<file path="config.mk">
export PLATFORM = asap7
export DESIGN_NAME = cgra_config_loader
export DESIGN_NICKNAME = d
export VERILOG_FILES = /design/src/rtl/cgra_config_loader.sv
export SDC_FILE = /design/constraint.sdc
export NUM_CORES = 1
export LEC_CHECK = 0
export ABC_AREA = 1
export BUFFER_PORTS_ARGS = -buffer_cell BUFx2_ASAP7_75t_R
export CORE_AREA = 1 1 15 9.7
export CORNER = TC
export DETAILED_ROUTE_END_ITERATION = 8
export DIE_AREA = 0 0 16 10.7
export PLACE_DENSITY = 0.9
export SYNTH_ARGS = -nofsm -noshare
export SYNTH_HDL_FRONTEND = slang
export SYNTH_SLANG_ARGS = --single-unit
export TNS_END_PERCENT = 20
</file>
<file path="constraint.sdc">
# times in ps, capacitances in fF
create_clock -name clk -period 370 [get_ports clk]
set_input_delay 74 -clock clk [delete_from_list [all_inputs] [get_ports clk]]
set_output_delay 74 -clock clk [all_outputs]
set_load 10 [all_outputs]
</file>
<file path="src/rtl/cgra_config_loader.sv">
// cgra_config_loader: streams host configuration beats onto the PE config bus and launches execution
module cgra_config_loader #(
    parameter int PE_NUM = 16,
    parameter int CONTEXT_SIZE = 8,
    parameter int INPUT_NUM = 8,
    parameter int OPERATION_BIT_LENGTH = 4,
    parameter int DATA_WIDTH = 32,
    localparam int CONTEXT_SIZE_BIT_LENGTH = $clog2(CONTEXT_SIZE),
    localparam int INPUT_NUM_BIT_LENGTH = $clog2(INPUT_NUM),
    localparam int PE_ID_W = $clog2(PE_NUM)
) (
    input  logic                               clk,
    input  logic                               reset_n,
    input  logic                               load_req,
    input  logic [CONTEXT_SIZE_BIT_LENGTH-1:0] load_context_max_id,
    input  logic                               stop_req,
    input  logic                               cfg_valid,
    output logic                               cfg_ready,
    input  logic [PE_ID_W-1:0]                 cfg_pe_id,
    input  logic [CONTEXT_SIZE_BIT_LENGTH-1:0] cfg_context,
    input  logic [INPUT_NUM_BIT_LENGTH-1:0]    cfg_in1,
    input  logic [INPUT_NUM_BIT_LENGTH-1:0]    cfg_in2,
    input  logic [OPERATION_BIT_LENGTH-1:0]    cfg_op,
    input  logic [DATA_WIDTH-1:0]              cfg_const,
    input  logic                               cfg_last,
    output logic [PE_NUM-1:0]                  write_config_data,
    output logic [CONTEXT_SIZE_BIT_LENGTH-1:0] config_index,
    output logic [INPUT_NUM_BIT_LENGTH-1:0]    config_input_PE_index_1,
    output logic [INPUT_NUM_BIT_LENGTH-1:0]    config_input_PE_index_2,
    output logic [OPERATION_BIT_LENGTH-1:0]    config_op,
    output logic [DATA_WIDTH-1:0]              config_const_data,
    output logic                               start_exec,
    output logic [CONTEXT_SIZE_BIT_LENGTH-1:0] mapping_context_max_id,
    output logic                               busy,
    output logic                               running,
    output logic                               cfg_error,
    output logic [15:0]                        write_count
);
    typedef enum logic [1:0] {IDLE, LOAD, START, RUN} state_t;
    state_t state;
    logic hs;
    logic beat_ok;
    // Handshake only while loading; a concurrent stop blocks acceptance so the abort is clean
    always_comb begin
        cfg_ready = (state == LOAD) && !stop_req;
        hs = cfg_valid && cfg_ready;
        beat_ok = (int'(cfg_pe_id) < PE_NUM) && (cfg_context <= mapping_context_max_id);
        busy = state != IDLE;
        running = state == RUN;
    end
    // Session FSM with the registered strobe, broadcast bus, launch pulse and bookkeeping
    always_ff @(posedge clk or negedge reset_n) begin
        if (!reset_n) begin
            state <= IDLE;
            write_config_data <= '0;
            config_index <= '0;
            config_input_PE_index_1 <= '0;
            config_input_PE_index_2 <= '0;
            config_op <= '0;
            config_const_data <= '0;
            start_exec <= 1'b0;
            mapping_context_max_id <= '0;
            cfg_error <= 1'b0;
            write_count <= '0;
        end else begin
            write_config_data <= (hs && beat_ok) ? (PE_NUM'(1) << cfg_pe_id) : '0;
            start_exec <= 1'b0;
            if (hs && beat_ok) begin
                config_index <= cfg_context;
                config_input_PE_index_1 <= cfg_in1;
                config_input_PE_index_2 <= cfg_in2;
                config_op <= cfg_op;
                config_const_data <= cfg_const;
                write_count <= (write_count == 16'hFFFF) ? write_count : write_count + 16'd1;
            end
            if (hs && !beat_ok)
                cfg_error <= 1'b1;
            case (state)
                IDLE: if (load_req) begin
                    state <= LOAD;
                    mapping_context_max_id <= load_context_max_id;
                    cfg_error <= 1'b0;
                    write_count <= '0;
                end
                LOAD: if (stop_req)
                    state <= IDLE;
                else if (hs && cfg_last)
                    state <= START;
                START: begin
                    state <= RUN;
                    start_exec <= 1'b1;
                end
                RUN: if (stop_req)
                    state <= IDLE;
                default: state <= IDLE;
            endcase
        end
    end
endmodule

</file>
<file path="asap7_excerpts/config.mk">
# Some lines of asap7/config.mk
# A value set with ?= is a default, which the design's own settings replace.
export DONT_USE_CELLS          = *x1p*_ASAP7* *xp*_ASAP7*
export DONT_USE_CELLS          += SDF* ICG*
export PLACE_DENSITY ?= 0.60
export MIN_ROUTING_LAYER       ?= M2
export MIN_CLK_ROUTING_LAYER   ?= M4
export MAX_ROUTING_LAYER       ?= M7
</file>
<file path="asap7_excerpts/tech.lef">
# Some lines of asap7/lef/asap7_tech_1x_201209.lef
LAYER M2
  TYPE ROUTING ;
  DIRECTION HORIZONTAL ;
  WIDTH 0.018 ;
  PITCH 0.045 0.036 ;
END M2
LAYER M3
  TYPE ROUTING ;
  DIRECTION VERTICAL ;
  PITCH 0.036 ;
  WIDTH 0.018 ;
END M3
LAYER M4
  TYPE ROUTING ;
  DIRECTION HORIZONTAL ;
  PITCH 0.048 ;
  WIDTH 0.024 ;
END M4
LAYER M5
  TYPE ROUTING ;
  DIRECTION VERTICAL ;
  PITCH 0.048 ;
  WIDTH 0.024 ;
END M5
LAYER M6
  TYPE ROUTING ;
  DIRECTION HORIZONTAL ;
  PITCH 0.064 ;
  WIDTH 0.032 ;
END M6
LAYER M7
  TYPE ROUTING ;
  DIRECTION VERTICAL ;
  PITCH 0.064 ;
  WIDTH 0.032 ;
  TYPE ROUTING ;
  DIRECTION VERTICAL ;
END M7
# Some lines of asap7/lef/asap7sc7p5t_28_R_1x_220121a.lef
SITE asap7sc7p5t
  CLASS CORE ;
  SIZE 0.054 BY 0.270 ;
END asap7sc7p5t
</file>
<file path="asap7_excerpts/setRC.tcl">
# Some lines of asap7/setRC.tcl
# kohm/um and fF/um, for estimates until the routed wires are extracted.
set_layer_rc -layer M2 -resistance 4.62311E-02 -capacitance 1.84542E-01
set_layer_rc -layer M3 -resistance 3.63251E-02 -capacitance 1.53955E-01
set_layer_rc -layer M4 -resistance 2.03083E-02 -capacitance 1.89434E-01
set_layer_rc -layer M5 -resistance 1.93005E-02 -capacitance 1.71593E-01
set_layer_rc -layer M6 -resistance 1.18619E-02 -capacitance 1.76146E-01
set_layer_rc -layer M7 -resistance 1.25311E-02 -capacitance 1.47030E-01
set_wire_rc -signal -resistance 3.23151E-02 -capacitance 1.73323E-01
set_wire_rc -clock -resistance 5.13971E-02 -capacitance 1.44549E-01
</file>
<file path="asap7_excerpts/cells.lib">
/* Excerpt of the cell library that the flow read, with its values unchanged. It holds, for a
   selection of cell families, the type with the most total area after synthesis of the first run.
   Some cells of the worst setup path after layout of the first run are included. Delay tables are
   given for some arcs of that path. Units and nominal conditions, the same in each file, are given
   once. Other cells, attributes and tables are omitted. */
/* asap7/lib/NLDM/asap7sc7p5t_AO_RVT_TT_nldm_211120.lib.gz */
library (asap7sc7p5t_AO_RVT_TT_nldm_211120) {
  delay_model : table_lookup;
  capacitive_load_unit (1,ff);
  leakage_power_unit : "1pW";
  time_unit : "1ps";
  voltage_unit : "1V";
  input_threshold_pct_fall : 50;
  input_threshold_pct_rise : 50;
  nom_temperature : 25;
  nom_voltage : 0.7;
  output_threshold_pct_fall : 50;
  output_threshold_pct_rise : 50;
  slew_lower_threshold_pct_fall : 10;
  slew_lower_threshold_pct_rise : 10;
  slew_upper_threshold_pct_fall : 90;
  slew_upper_threshold_pct_rise : 90;
  operating_conditions (PVT_0P7V_25C) {
    process : 1;
    temperature : 25;
    voltage : 0.7;
  }
  cell (AO21x1_ASAP7_75t_R) {
    area : 0.08748;
    leakage_power () {
      value : 121.333;
    }
    pin (Y) {
      direction : output;
      function : "(A1 * A2) + (B)";
    }
    pin (A1) {
      direction : input;
      capacitance : 0.556025;
    }
    pin (A2) {
      direction : input;
      capacitance : 0.57002;
    }
    pin (B) {
      direction : input;
      capacitance : 0.570737;
    }
  }
}
/* asap7/lib/NLDM/asap7sc7p5t_INVBUF_RVT_TT_nldm_220122.lib.gz */
library (asap7sc7p5t_INVBUF_RVT_TT_nldm_211120) {
  lu_table_template (delay_template_7x7_x1) {
    variable_1 : input_net_transition;
    variable_2 : total_output_net_capacitance;
  }
  cell (INVx1_ASAP7_75t_R) {
    area : 0.04374;
    leakage_power () {
      value : 51.1588;
    }
    pin (Y) {
      direction : output;
      function : "!A";
      timing () {
        related_pin : "A";
        timing_sense : negative_unate;
        timing_type : combinational;
        cell_rise (delay_template_7x7_x1) {
          index_1 ("5, 10, 20, 40, 80, 160, 320");
          index_2 ("0.72, 1.44, 2.88, 5.76, 11.52, 23.04, 46.08");
          values ( \
            "6.90715, 9.84125, 15.5755, 26.9756, 49.6911, 95.0852, 185.841", \
            "8.69936, 11.6159, 17.3129, 28.738, 51.4415, 96.774, 187.526", \
            "11.5932, 15.2686, 21.1646, 32.4575, 55.0418, 100.506, 191.151", \
            "15.6899, 20.6986, 28.2361, 39.9619, 62.513, 107.798, 198.791", \
            "21.0838, 28.1233, 38.7407, 54.3196, 77.9532, 123.03, 213.516", \
            "28.5652, 38.3047, 53.061, 74.7708, 106.1, 154.007, 243.749", \
            "38.8422, 52.0426, 72.259, 102.852, 146.785, 210.057, 305.864" \
          );
        }
      }
    }
    pin (A) {
      direction : input;
      capacitance : 0.619928;
    }
  }
}
/* asap7/lib/NLDM/asap7sc7p5t_SEQ_RVT_TT_nldm_220123.lib */
library (asap7sc7p5t_SEQ_RVT_TT_nldm_220123) {
  lu_table_template (delay_template_7x7) {
    variable_1 : input_net_transition;
    variable_2 : total_output_net_capacitance;
  }
  cell (DFFASRHQNx1_ASAP7_75t_R) {
    area : 0.37908;
    leakage_power () {
      value : 288.555;
    }
    pin (QN) {
      direction : output;
      function : "IQN";
      timing () {
        related_pin : "CLK";
        timing_sense : non_unate;
        timing_type : rising_edge;
        cell_rise (delay_template_7x7) {
          index_1 ("5, 10, 20, 40, 80, 160, 320");
          index_2 ("0.72, 1.44, 2.88, 5.76, 11.52, 23.04, 46.08");
          values ( \
            "51.286, 56.4726, 65.0016, 79.1087, 103.387, 149.391, 240.437", \
            "53.0107, 58.1956, 66.7304, 80.8384, 105.117, 151.12, 242.151", \
            "56.3661, 61.5683, 70.0939, 84.197, 108.496, 154.343, 245.679", \
            "61.9452, 67.1315, 75.668, 89.7751, 114.05, 160.054, 251.087", \
            "69.8395, 75.034, 83.5705, 97.6775, 121.97, 167.944, 259.157", \
            "80.5917, 85.7686, 94.3048, 108.414, 132.658, 178.637, 269.669", \
            "94.6007, 99.7828, 108.309, 122.414, 146.703, 192.672, 283.54" \
          );
        }
      }
    }
    pin (CLK) {
      direction : input;
      capacitance : 0.462899;
    }
    pin (D) {
      direction : input;
      capacitance : 0.561679;
    }
    pin (RESETN) {
      direction : input;
      capacitance : 0.73979;
    }
    pin (SETN) {
      direction : input;
      capacitance : 1.07945;
    }
    ff (IQN,IQNN) {
      clear : "!SETN";
      clocked_on : "CLK";
      next_state : "!D";
      preset : "!RESETN";
    }
  }
}
/* asap7/lib/NLDM/asap7sc7p5t_SIMPLE_RVT_TT_nldm_211120.lib.gz */
library (asap7sc7p5t_SIMPLE_RVT_TT_nldm_211120) {
  cell (NAND2x1_ASAP7_75t_R) {
    area : 0.08748;
    leakage_power () {
      value : 91.2355;
    }
    pin (Y) {
      direction : output;
      function : "(!A) + (!B)";
    }
    pin (A) {
      direction : input;
      capacitance : 0.990183;
    }
    pin (B) {
      direction : input;
      capacitance : 0.990331;
    }
  }
  cell (NOR2x1_ASAP7_75t_R) {
    area : 0.08748;
    leakage_power () {
      value : 82.0628;
    }
    pin (Y) {
      direction : output;
      function : "(!A * !B)";
    }
    pin (A) {
      direction : input;
      capacitance : 1.00136;
    }
    pin (B) {
      direction : input;
      capacitance : 1.01718;
    }
  }
}
</file>
### Use of the excerpt's cells after synthesis of the first run

Cells by type:

| cell type | count | total area (um^2) |
|---|---|---|
| DFFASRHQNx1 | 84 | 31.843 |
| NOR2x1 | 78 | 6.823 |
| AO21x1 | 57 | 4.986 |
| INVx1 | 96 | 4.199 |
| NAND2x1 | 24 | 2.100 |
| other types (18) | 96 | 11.139 |
| total | 435 | 61.090 |

### Cell delays on the worst setup path of the routed design of the first run

Extracted parasitics: loads include the wires, and delays are computed at the effective capacitance, not at the whole load.

| launch | value |
|---|---|
| path kind | flip-flop to output port |
| clock arrival at the launching flip-flop | 63.6 ps |

Arcs:

| cell type | arc | edges | input wire delay (ps) | input transition (ps) | fanout | load capacitance (fF) | arc delay (ps) |
|---|---|---|---|---|---|---|---|
| DFFASRHQNx1 | CLK to QN | rise to rise | 0.0 | 25.2 | 4 | 4.02 | 76.8 |
| INVx1 | A to Y | rise to fall | 0.6 | 50.5 | 2 | 1.34 | 18.6 |
| OR3x1 | A to Y | fall to fall | 0.1 | 20.7 | 3 | 2.75 | 38.7 |
| INVx1 | A to Y | fall to rise | 0.3 | 26.5 | 1 | 0.64 | 12.4 |
| BUFx2 | A to Y | rise to rise | 0.0 | 13.2 | 1 | 10.23 | 37.9 |

| at the end point | value |
|---|---|
| data arrival time | 249.8 ps |
| required time | 296.0 ps |
| slack | 46.2 ps |

==> reports/metrics.cfg, run 1 <==
[synthesis]
synth.distinct_cells = 23
synth_cells = 435
netlist_area_sq_um = 61.1
syn_area_per_cell_sq_um = 0.140
yosysWarnings = 1
ys_seq_elements = 84
yosysSeqAreaShare = 0.521

[route]
drt-total-wl_mm = 1.22
viasPerCell = 5.89
vias = 4321
drc = 0
drtIter0Drc = 106
dr.pass1.iters = 3
ant_nets = 0
routedWlPerCell_um = 1.66

[critical_path]
reg2reg_slack_ps = 66
worstSetupPathType = register to output port
crit_path_start_kind = register
reg2reg_from = write_count[0]
end_kind = output port
critical_path_arrival_ps = 250
crit_fanout = 4
r2r-end = write_count[3]
worstPathRequired_ps = 296
reg2reg_depth = 8

[worst_hold_path]
min_from = cfg_op[3]
hold_path_depth = 2
hp-class = primary input to register
holdPathEnd = config_op[3]

[global_routing]
grt_max_degree = 41
track_usage = 0.0895
overflow = 0
grt_pass1_vias = 4117
grt_pass1_wl_mm = 1.96

[die]
core_sq_um = 117
start_util = 0.524
num_rows = 31
pin_count = 143
die_width_um = 16
die_h_um = 10.7
die-area_sq_um = 171

[timing]
worstMarginPinSlew_ps = 127
finalHoldViolations = 0
maxSlewHeadroom = 0.604
setup_viol = 0
layout_min_cycle_time_ps = 324
finalHoldWorstSlack_ps = 26.1
rsz0062_at_grt = false
setup_tns_ps = 0
period_share = 0.875
max_clock_freq_mhz = 3090
clock_skew_ps = 4.54
slew_viol_final = 0
worst_slack_ps = 46.2

[cells_and_area]
multi_input_area_sq_um = 23.8
diodes = 0
syn_to_final_growth_pct = 28.2
nets = 724
stdcell_count = 733
drive_gt1_frac = 0.301
seqCellArea_sq_um = 31.8
design_area_sq_um = 78.3
nFillCells = 606

[clock_network]
cts_made_buffers = 9
htreeDepth = 3
post_cts_resized = 0
clock_path_buffers = 2
cts-hold-fix-buffers = 0
clk_pin_slew_ps = 27
clkLatencyLatePin_ps = 64
cts_tree = done
cts_root_buf = BUFx4
cts_setup_buffers = 0
cts_num_sinks = 84

[place]
dp_cells = 717
portBuffers = 142
place_ws_ps = 69.1
placed_area_sq_um = 76.7
hpwl_um = 986
place_congestion = 0.569

[power_and_ir_drop]
cellPowerDensity_nw_per_um2 = 17300
leakage_nw = 50.9
ir_drop_v = 0.00525

[flow_run]
cap_violations = 0

[status]
outcome = complete, no violations

## through the flow
step | util | power, mW
final | 0.672 | 1.35
after detailed placement | 0.658 | 1.21
after CTS | 0.672 | 1.36
after floorplan | - | 1.05
after global routing | 0.672 | 1.40
after global placement | 0.658 | 1.20
## synth_stat cells
master       instances  share of area
INVx1               96          0.069
TIEHIx1              1        0.00072
BUFx6f               1         0.0024
NAND3x1              2         0.0053
NOR3x1               2         0.0053
NAND2x2              4         0.0095
AND3x1               1         0.0014
OAI22x1              1         0.0024
OR3x1               10          0.014
NOR2x2              18          0.043
XOR2x2               6          0.016
OR4x1                1         0.0017
AND2x2               5         0.0072
NOR2x1              78           0.11
AOI21x1             15          0.029
NAND2x1             24          0.034
INVx2                2         0.0019
INVx5                1         0.0017
AO21x1              57          0.082
OAI21x1             14          0.027
BUFx2               11          0.013
BUFx3                1         0.0014
DFFASRHQNx1         84           0.52
## critical path, cell delays in order (launching register included)
cell and delay (ps):
DFFASRHQNx1 77, INVx1 19, OR3x1 39, INVx1 12, BUFx2 38
## report_power, final
part           leakage [nW]  internal (mW)  switching [mW]  total, mW
sequential             13.6          0.359          0.0793      0.438
clock                  1.89         0.0621          0.0937      0.156
combinational          35.4          0.227           0.533      0.760
## worst max path at each step
stage | from | to | slack, ps
after global routing | state[1] | cfg_ready | 37
final | state[1] | cfg_ready | 46
after CTS | state[1] | cfg_ready | 45
after detailed placement | write_count[0] | write_count[1] | 69
after floorplan | mapping_context_max_id[2] | write_count[4] | 78
after global placement | write_count[0] | write_count[0] | 77
## state kept, by name, summed over array words and instances, names as in the netlist, 2 cells and up
register and count:
write_config_data 16, config_input_PE_index_1 3, state 2, mapping_context_max_id 3
config_op 4, config_index 3, write_count 16, config_input_PE_index_2 3
config_const_data 32
## placed cells by master (no fill, tap or decap)
| master | count |
|---|---|
| BUFx2 | 143 |
| INVx1 | 96 |
| DFFASRHQNx1 | 84 |
| TIEHIx1 | 84 |
| NOR2x1 | 78 |
| AO21x1 | 57 |
| NAND2x1 | 24 |
| NOR2x2 | 18 |
| AOI21x1 | 15 |
| OAI21x1 | 14 |
| OR3x1 | 10 |
| BUFx4 | 9 |
| XOR2x2 | 6 |
| AND2x2 | 5 |
| BUFx3 | 5 |
| NAND2x2 | 4 |
| INVx4 | 3 |
| BUFx6f | 3 |
| INVx2 | 2 |
| INVx5 | 2 |
| NAND3x1 | 2 |
| NOR3x1 | 2 |
| OR4x1 | 1 |
| OAI22x1 | 1 |
| AND3x1 | 1 |
| BUFx8 | 1 |
| INVx3 | 1 |
## metal layers
layer / global-route usage / wire [um]
M2: 0.209 / 459
M3: 0.160 / 522
M4: 0.0451 / 178
M5: 0.0281 / 56
M6: 0 / 0
M7: 0 / 0
## cell families (layout without fill, tap and decap cells)
logic type,count (synthesis),count (layout),synth area share
AO/OA/AOI/OAI,87,87,0.139
XOR/XNOR,6,6,0.0158
buffers and inverters,112,265,0.0893
flip-flops,84,84,0.521
other,1,84,0.000716
AND/OR/NAND/NOR,145,145,0.234
## cell type report
| cell class | instances | share of cell area |
|---|---|---|
| clock inverters | 5 | 0.00558 |
| tie cells | 84 | 0.0469 |
| well taps | 62 | 0.0231 |
| multi-input cells | 238 | 0.303 |
| flip-flops and latches | 84 | 0.407 |
| repair buffers | 150 | 0.143 |
| inverters | 99 | 0.0564 |
| clock buffers | 11 | 0.0149 |
(Power assumes the default switching activity.)
==> run 2: changes to the inputs <==
Settings changed: CORE_AREA 1 1 15 9.7 to 1 1 9.3 15.6, DIE_AREA 0 0 16 10.7 to 0 0 10.3 16.6, PLACE_DENSITY 0.9 to 0.89.
==> reports/metrics.cfg, run 2 (synthesis results as in run 1) <==
[status]
outcome = complete, no violations

[clock_network]
post_cts_resized = 0  ; unchanged
cts_num_sinks = 84  ; unchanged
cts_made_buffers = 9  ; unchanged
clock_path_buffers = 2  ; unchanged
clkLatencyLatePin_ps = 64  ; about the same
cts_tree = done
cts_setup_buffers = 0  ; unchanged
cts-hold-fix-buffers = 0  ; unchanged
clk_pin_slew_ps = 27  ; about the same
htreeDepth = 3  ; unchanged
cts_root_buf = BUFx4

[die]
die_width_um = 10.3  ; -36%
start_util = 0.517  ; -0.00717
die-area_sq_um = 171  ; -0.13%
pin_count = 143  ; unchanged
core_sq_um = 118  ; +1.4%
num_rows = 53  ; +71%
die_h_um = 16.6  ; +55%

[timing]
period_share = 0.875  ; about the same
finalHoldViolations = 0  ; unchanged
worstMarginPinSlew_ps = 163  ; +36.3 ps
max_clock_freq_mhz = 3090  ; about the same
setup_tns_ps = 0  ; unchanged
maxSlewHeadroom = 0.490  ; -0.113
clock_skew_ps = 4.69  ; +0.151 ps
rsz0062_at_grt = false
setup_viol = 0  ; unchanged
layout_min_cycle_time_ps = 324  ; -0.254 ps
slew_viol_final = 0  ; unchanged

[power_and_ir_drop]
internal-power_uw = 660  ; +1.8%
combPwrFrac = 0.555  ; -0.006
switching_share = 0.519  ; -0.00261
p_clk_frac = 0.126  ; +0.011
ir_drop_v = 0.00547  ; +4.3%
seqPwrFrac = 0.319  ; -0.004
p_total_mw = 1.37  ; +1.3%
cellPowerDensity_nw_per_um2 = 17200  ; -0.41%
p_switching_uw = 711  ; +0.75%
leakage_nw = 51.0  ; +0.12%

[global_routing]
grt_max_degree = 85  ; +110%
track_usage = 0.0912  ; +0.00168
overflow = 0  ; unchanged
grt_pass1_vias = 4198  ; +2.0%
grt_pass1_wl_mm = 2.03  ; +3.2%

[critical_path]
crit_cells = 4  ; unchanged
reg2reg_depth = 7  ; -1
crit_fanout = 4  ; unchanged
end_kind = output port
worstPathRequired_ps = 296  ; about the same
crit_family = flip-flops
critical_path_arrival_ps = 250  ; about the same
cpMostUsedCell = INVx1
path_buf_inv = 3  ; unchanged
crit_path_top_delay_cell = DFFASRHQNx1
worstSetupPathType = register to output port
cp_slowest_stage_delay_ps = 78  ; about the same
cp_cell_sequence = INVx1 -> OR3x1 -> INVx1 -> BUFx2
reg2reg_slack_ps = 48  ; -18 ps
crit_path_start_kind = register

[place]
dp_cells = 758  ; +5.7%
place_congestion = 0.557  ; -2.1%
portBuffers = 142  ; unchanged
hpwl_mm = 1.03  ; +4.7%

[route]
vias = 4276  ; -1.0%
routedWlPerCell_um = 1.62  ; -2.4%
dr.pass1.iters = 2  ; -1
drc = 0  ; unchanged
wl_m4_um = 111  ; -38%
viasPerCell = 5.52  ; -6.3%
route.m3.wl_um = 693  ; +33%
ant_nets = 0  ; unchanged
drt-total-wl_mm = 1.25  ; +3.0%
m2Wirelength_um = 361  ; -21%
drtIter0Drc = 108  ; +1.9%

[cells_and_area]
final_cell_mix = BUFx2, INVx1, DFFASRHQNx1, TIEHIx1, NOR2x1
drive_gt1_frac = 0.298  ; -0.00314
largest_reg_flops = 32  ; unchanged
diodes = 0  ; unchanged
multi_input_area_sq_um = 23.8  ; unchanged
largestRegisters = config_const_data (32), write_config_data (16), write_count (16)
seqCellArea_sq_um = 31.8  ; unchanged
layout_commonest_cell = BUFx2
regMostFlops = config_const_data
syn_to_final_growth_pct = 30.4
utilization = 0.674  ; +0.00190
nFillCells = 547  ; -9.7%
stdcell_count = 774  ; +5.6%
nets = 721  ; -0.41%

[flow_run]
cap_violations = 0  ; unchanged

[worst_hold_path]
hp-class = primary input to asynchronous set/reset pin

==> run 2: cell types whose count changed in the layout (fill, tap and decap cells not counted) <==
cell	previous run	this run
BUFx10	0	3
BUFx3	5	2
INVx6	0	3
INVx4	3	1
BUFx2	143	142
BUFx6f	3	2
BUFx8	1	0
INVx5	2	1
==> run 2: worst paths after layout <==
path,start,to
setup / recovery,state[1],cfg_ready
hold / removal,reset_n,state[0]
setup reg to reg,mapping_context_max_id[1],config_const_data[24]
hold reg to reg,write_count[15],write_count[15]
max in group asynchronous,reset_n,write_count[7]
min in group clk,cfg_const[24],config_const_data[24]
==> run 2: layer usage <==
metal,track usage,up-vias
M2,0.164,2232
M6,0,0
M7,0,-
M4,0.0328,88
M5,0.0402,2
M3,0.206,282
M1,-,1672
==> run 2: power groups by stage <==
stage               registers [mW]  clock network (mW)  logic (mW)
global placement             0.441                   0       0.755
finish                       0.437               0.173       0.761
floorplan                    0.435                   0       0.615
global route                 0.444               0.183       0.784
detailed placement           0.445                   0       0.762
CTS                          0.438               0.175       0.764
==> run 2: layout make-up <==
| class | count | area share |
|---|---|---|
| inverters | 99 | 0.0555 |
| flip-flops and latches | 84 | 0.400 |
| tie cells | 84 | 0.0461 |
| well taps | 106 | 0.0388 |
| clock buffers | 11 | 0.0167 |
| multi-input cells | 238 | 0.298 |
| clock inverters | 5 | 0.00641 |
| repair buffers | 147 | 0.138 |
==> run 2: worst register-to-register path, stage delays in order, from the launching register on <==
cell	delay (ps)
DFFASRHQNx1	83
NAND2x1	30
AND2x2	26
OAI21x1	15
NOR2x1	22
BUFx10	39
NOR2x1	76
AO21x1	27
==> run 2: metrics by stage <==
step | instance area [sq um] | worst slack, ps | hold WS, ps
after floorplan | 64.7 | 78.0 | 52.8
after global placement | 77.8 | 75.0 | 64.1
after detailed placement | 77.8 | 66.2 | 65.9
after CTS | 79.6 | 44.6 | 17.9
after global routing | 79.6 | 34.9 | 15.1
final | 79.6 | 46.4 | 17.7
==> run 3: changes to the inputs <==
Settings changed: CORE_AREA 1 1 9.3 15.6 to 1 1 11.6 19.6, CTS_BUF_LIST set to BUFx8_ASAP7_75t_R, DIE_AREA 0 0 10.3 16.6 to 0 0 12.6 20.6, PLACE_DENSITY 0.89 to unset.
==> reports/metrics.cfg, run 3 (synthesis results as in run 1) <==
[cells_and_area]
layout_commonest_cell = BUFx2
largest_reg_flops = 32  ; unchanged
utilization = 0.420  ; -0.254
largestRegisters = config_const_data (32), write_config_data (16), write_count (16)
seqCellArea_sq_um = 31.8  ; unchanged
regMostFlops = config_const_data
diodes = 0  ; unchanged
final_cell_mix = BUFx2, INVx1, DFFASRHQNx1, TIEHIx1, NOR2x1
drive_gt1_frac = 0.297  ; -0.000445
design_area_sq_um = 81.1  ; +1.9%
multi_input_area_sq_um = 23.8  ; unchanged
nFillCells = 981  ; +79%
nets = 722  ; +0.14%
syn_to_final_growth_pct = 32.8

[global_routing]
track_usage = 0.0640  ; -0.0272
overflow = 0  ; unchanged
grt_pass1_vias = 4278  ; +1.9%
grt_pass1_wl_mm = 2.14  ; +5.5%
grt_max_degree = 85  ; unchanged

[critical_path]
critPathCapture = config_op[2]
reg2reg_slack_ps = 46  ; -2 ps
crit_family = simple AND/OR/NAND/NOR gates
crit_path_top_delay_cell = DFFASRHQNx1
r2r-end = config_op[2]
crit_fanout = 44  ; +40
cp_cell_sequence = NAND2x1 -> AND2x2 -> OAI21x1 -> NOR2x1 -> BUFx10 -> NOR2x1 -> AO21x1
crit_cells = 7  ; +3
cp_slowest_stage_delay_ps = 84  ; +6 ps
cpMostUsedCell = NOR2x1
worstPathRequired_ps = 417  ; +121 ps
worstSetupPathType = register to register
crit_path_start_kind = register
cp-startpoint = mapping_context_max_id[1]
end_kind = register
critical_path_arrival_ps = 372  ; +122 ps
reg2reg_depth = 7  ; unchanged
path_buf_inv = 1  ; -2
reg2reg_from = mapping_context_max_id[1]

[place]
place_ws_ps = 53.3  ; -13.0 ps
place_congestion = 0.549  ; -1.5%
placed_area_sq_um = 78.8  ; +1.2%
hpwl_mm = 1.07  ; +3.4%
portBuffers = 142  ; unchanged

[status]
outcome = complete, no violations

[power_and_ir_drop]
leakage_nw = 52.1  ; +2.1%
internal-power_uw = 701  ; +6.3%
p_clk_frac = 0.148  ; +0.022
p_switching_uw = 705  ; -0.80%
cellPowerDensity_nw_per_um2 = 17300  ; +0.71%
combPwrFrac = 0.541  ; -0.014
seqPwrFrac = 0.311  ; -0.008
p_total_mw = 1.41  ; +2.6%
switching_share = 0.501  ; -0.0172
ir_drop_v = 0.00647  ; +18%

[die]
num_rows = 68  ; +28%
pin_count = 143  ; unchanged
start_util = 0.316  ; -0.201
die_width_um = 12.6  ; +22%
core_sq_um = 193  ; +64%
die-area_sq_um = 260  ; +52%
die_h_um = 20.6  ; +24%

[route]
dr.pass1.iters = 3  ; +1
viasPerCell = 5.26  ; -4.8%
vias = 4233  ; -1.0%
routedWlPerCell_um = 1.66  ; +2.7%
drtIter0Drc = 38  ; -65%
ant_nets = 0  ; unchanged
drt-total-wl_mm = 1.34  ; +6.9%
drc = 0  ; unchanged

[timing]
rsz0062_at_grt = false
finalHoldViolations = 0  ; unchanged
period_share = 0.877  ; +0.00225
layout_min_cycle_time_ps = 324  ; +0.832 ps
clock_skew_ps = 4.31  ; -0.382 ps
worst_slack_ps = 45.6  ; -0.832 ps
max_clock_freq_mhz = 3080  ; -0.26%
setup_tns_ps = 0  ; unchanged
setup_viol = 0  ; unchanged
maxSlewHeadroom = 0.409  ; -0.0811
worstMarginPinSlew_ps = 189  ; +25.9 ps
slew_viol_final = 0  ; unchanged

[clock_network]
cts_num_sinks = 84  ; unchanged
clkLatencyLatePin_ps = 55  ; -9 ps
htreeDepth = 3  ; unchanged
cts_tree = done
post_cts_resized = 0  ; unchanged
cts_made_buffers = 9  ; unchanged
cts-hold-fix-buffers = 0  ; unchanged
clk_pin_slew_ps = 19  ; -8 ps
clock_path_buffers = 2  ; unchanged
cts_setup_buffers = 0  ; unchanged
cts_root_buf = BUFx8

[flow_run]
cap_violations = 0  ; unchanged

[worst_hold_path]
hp-class = primary input to asynchronous set/reset pin

[run 3: changes by cell type in the layout (fill, tap and decap cells not counted), sizes merged]
cell,previous run,this run
BUF,158,160
INV,104,103
[run 3: worst min path at each step]
stage,start,to,slack [ps],depth (start not counted)
floorplan,reset_n,cfg_error,53,0
global placement,write_count[15],write_count[15],65,1
detailed placement,write_count[15],write_count[15],66,1
CTS,load_context_max_id[2],mapping_context_max_id[2],37,2
global route,load_context_max_id[2],mapping_context_max_id[2],36,2
finish,reset_n,write_config_data[9],38,2
[run 3: final cells by class]
type                    instances  area share
flip-flops and latches         84       0.392
multi-input cells             238       0.293
repair buffers                148       0.137
inverters                      99      0.0544
well taps                     136      0.0489
tie cells                      84      0.0453
clock buffers                  12      0.0259
clock inverters                 4     0.00341
[run 3: stage by stage]
step,hold WS [ps],instances
2_1_floorplan,52.8,518
3_3_place_gp,65.2,789
3_5_place_dp,65.6,789
4_1_cts,37.5,805
5_1_grt,35.7,805
6_report,37.7,805
[run 3: worst reg2reg max path, stage delays in order, from the launching register on]
cell and delay (ps):
DFFASRHQNx1 84, NAND2x1 32, AND2x2 27, OAI21x1 15
NOR2x1 46, BUFx10 49, NOR2x1 38, AO21x1 24
[run 3: power by group through the flow]
stage / registers, mW / clock network [mW] / logic, mW
5_1_grt: 0.445 / 0.221 / 0.787
6_report: 0.438 / 0.208 / 0.761
3_5_place_dp: 0.445 / 0 / 0.765
2_1_floorplan: 0.435 / 0 / 0.615
4_1_cts: 0.439 / 0.212 / 0.767
3_3_place_gp: 0.444 / 0 / 0.759
[run 3: layer usage]
metal,wire length (um),part of all wire,vias to the layer above,global-route usage
M7,0,0,-,0
M6,0,0,0,0
M5,89,0.066,0,0.0320
M4,96,0.072,94,0.0197
M3,708,0.53,231,0.141
M2,445,0.33,2234,0.118
M1,-,-,1674,-
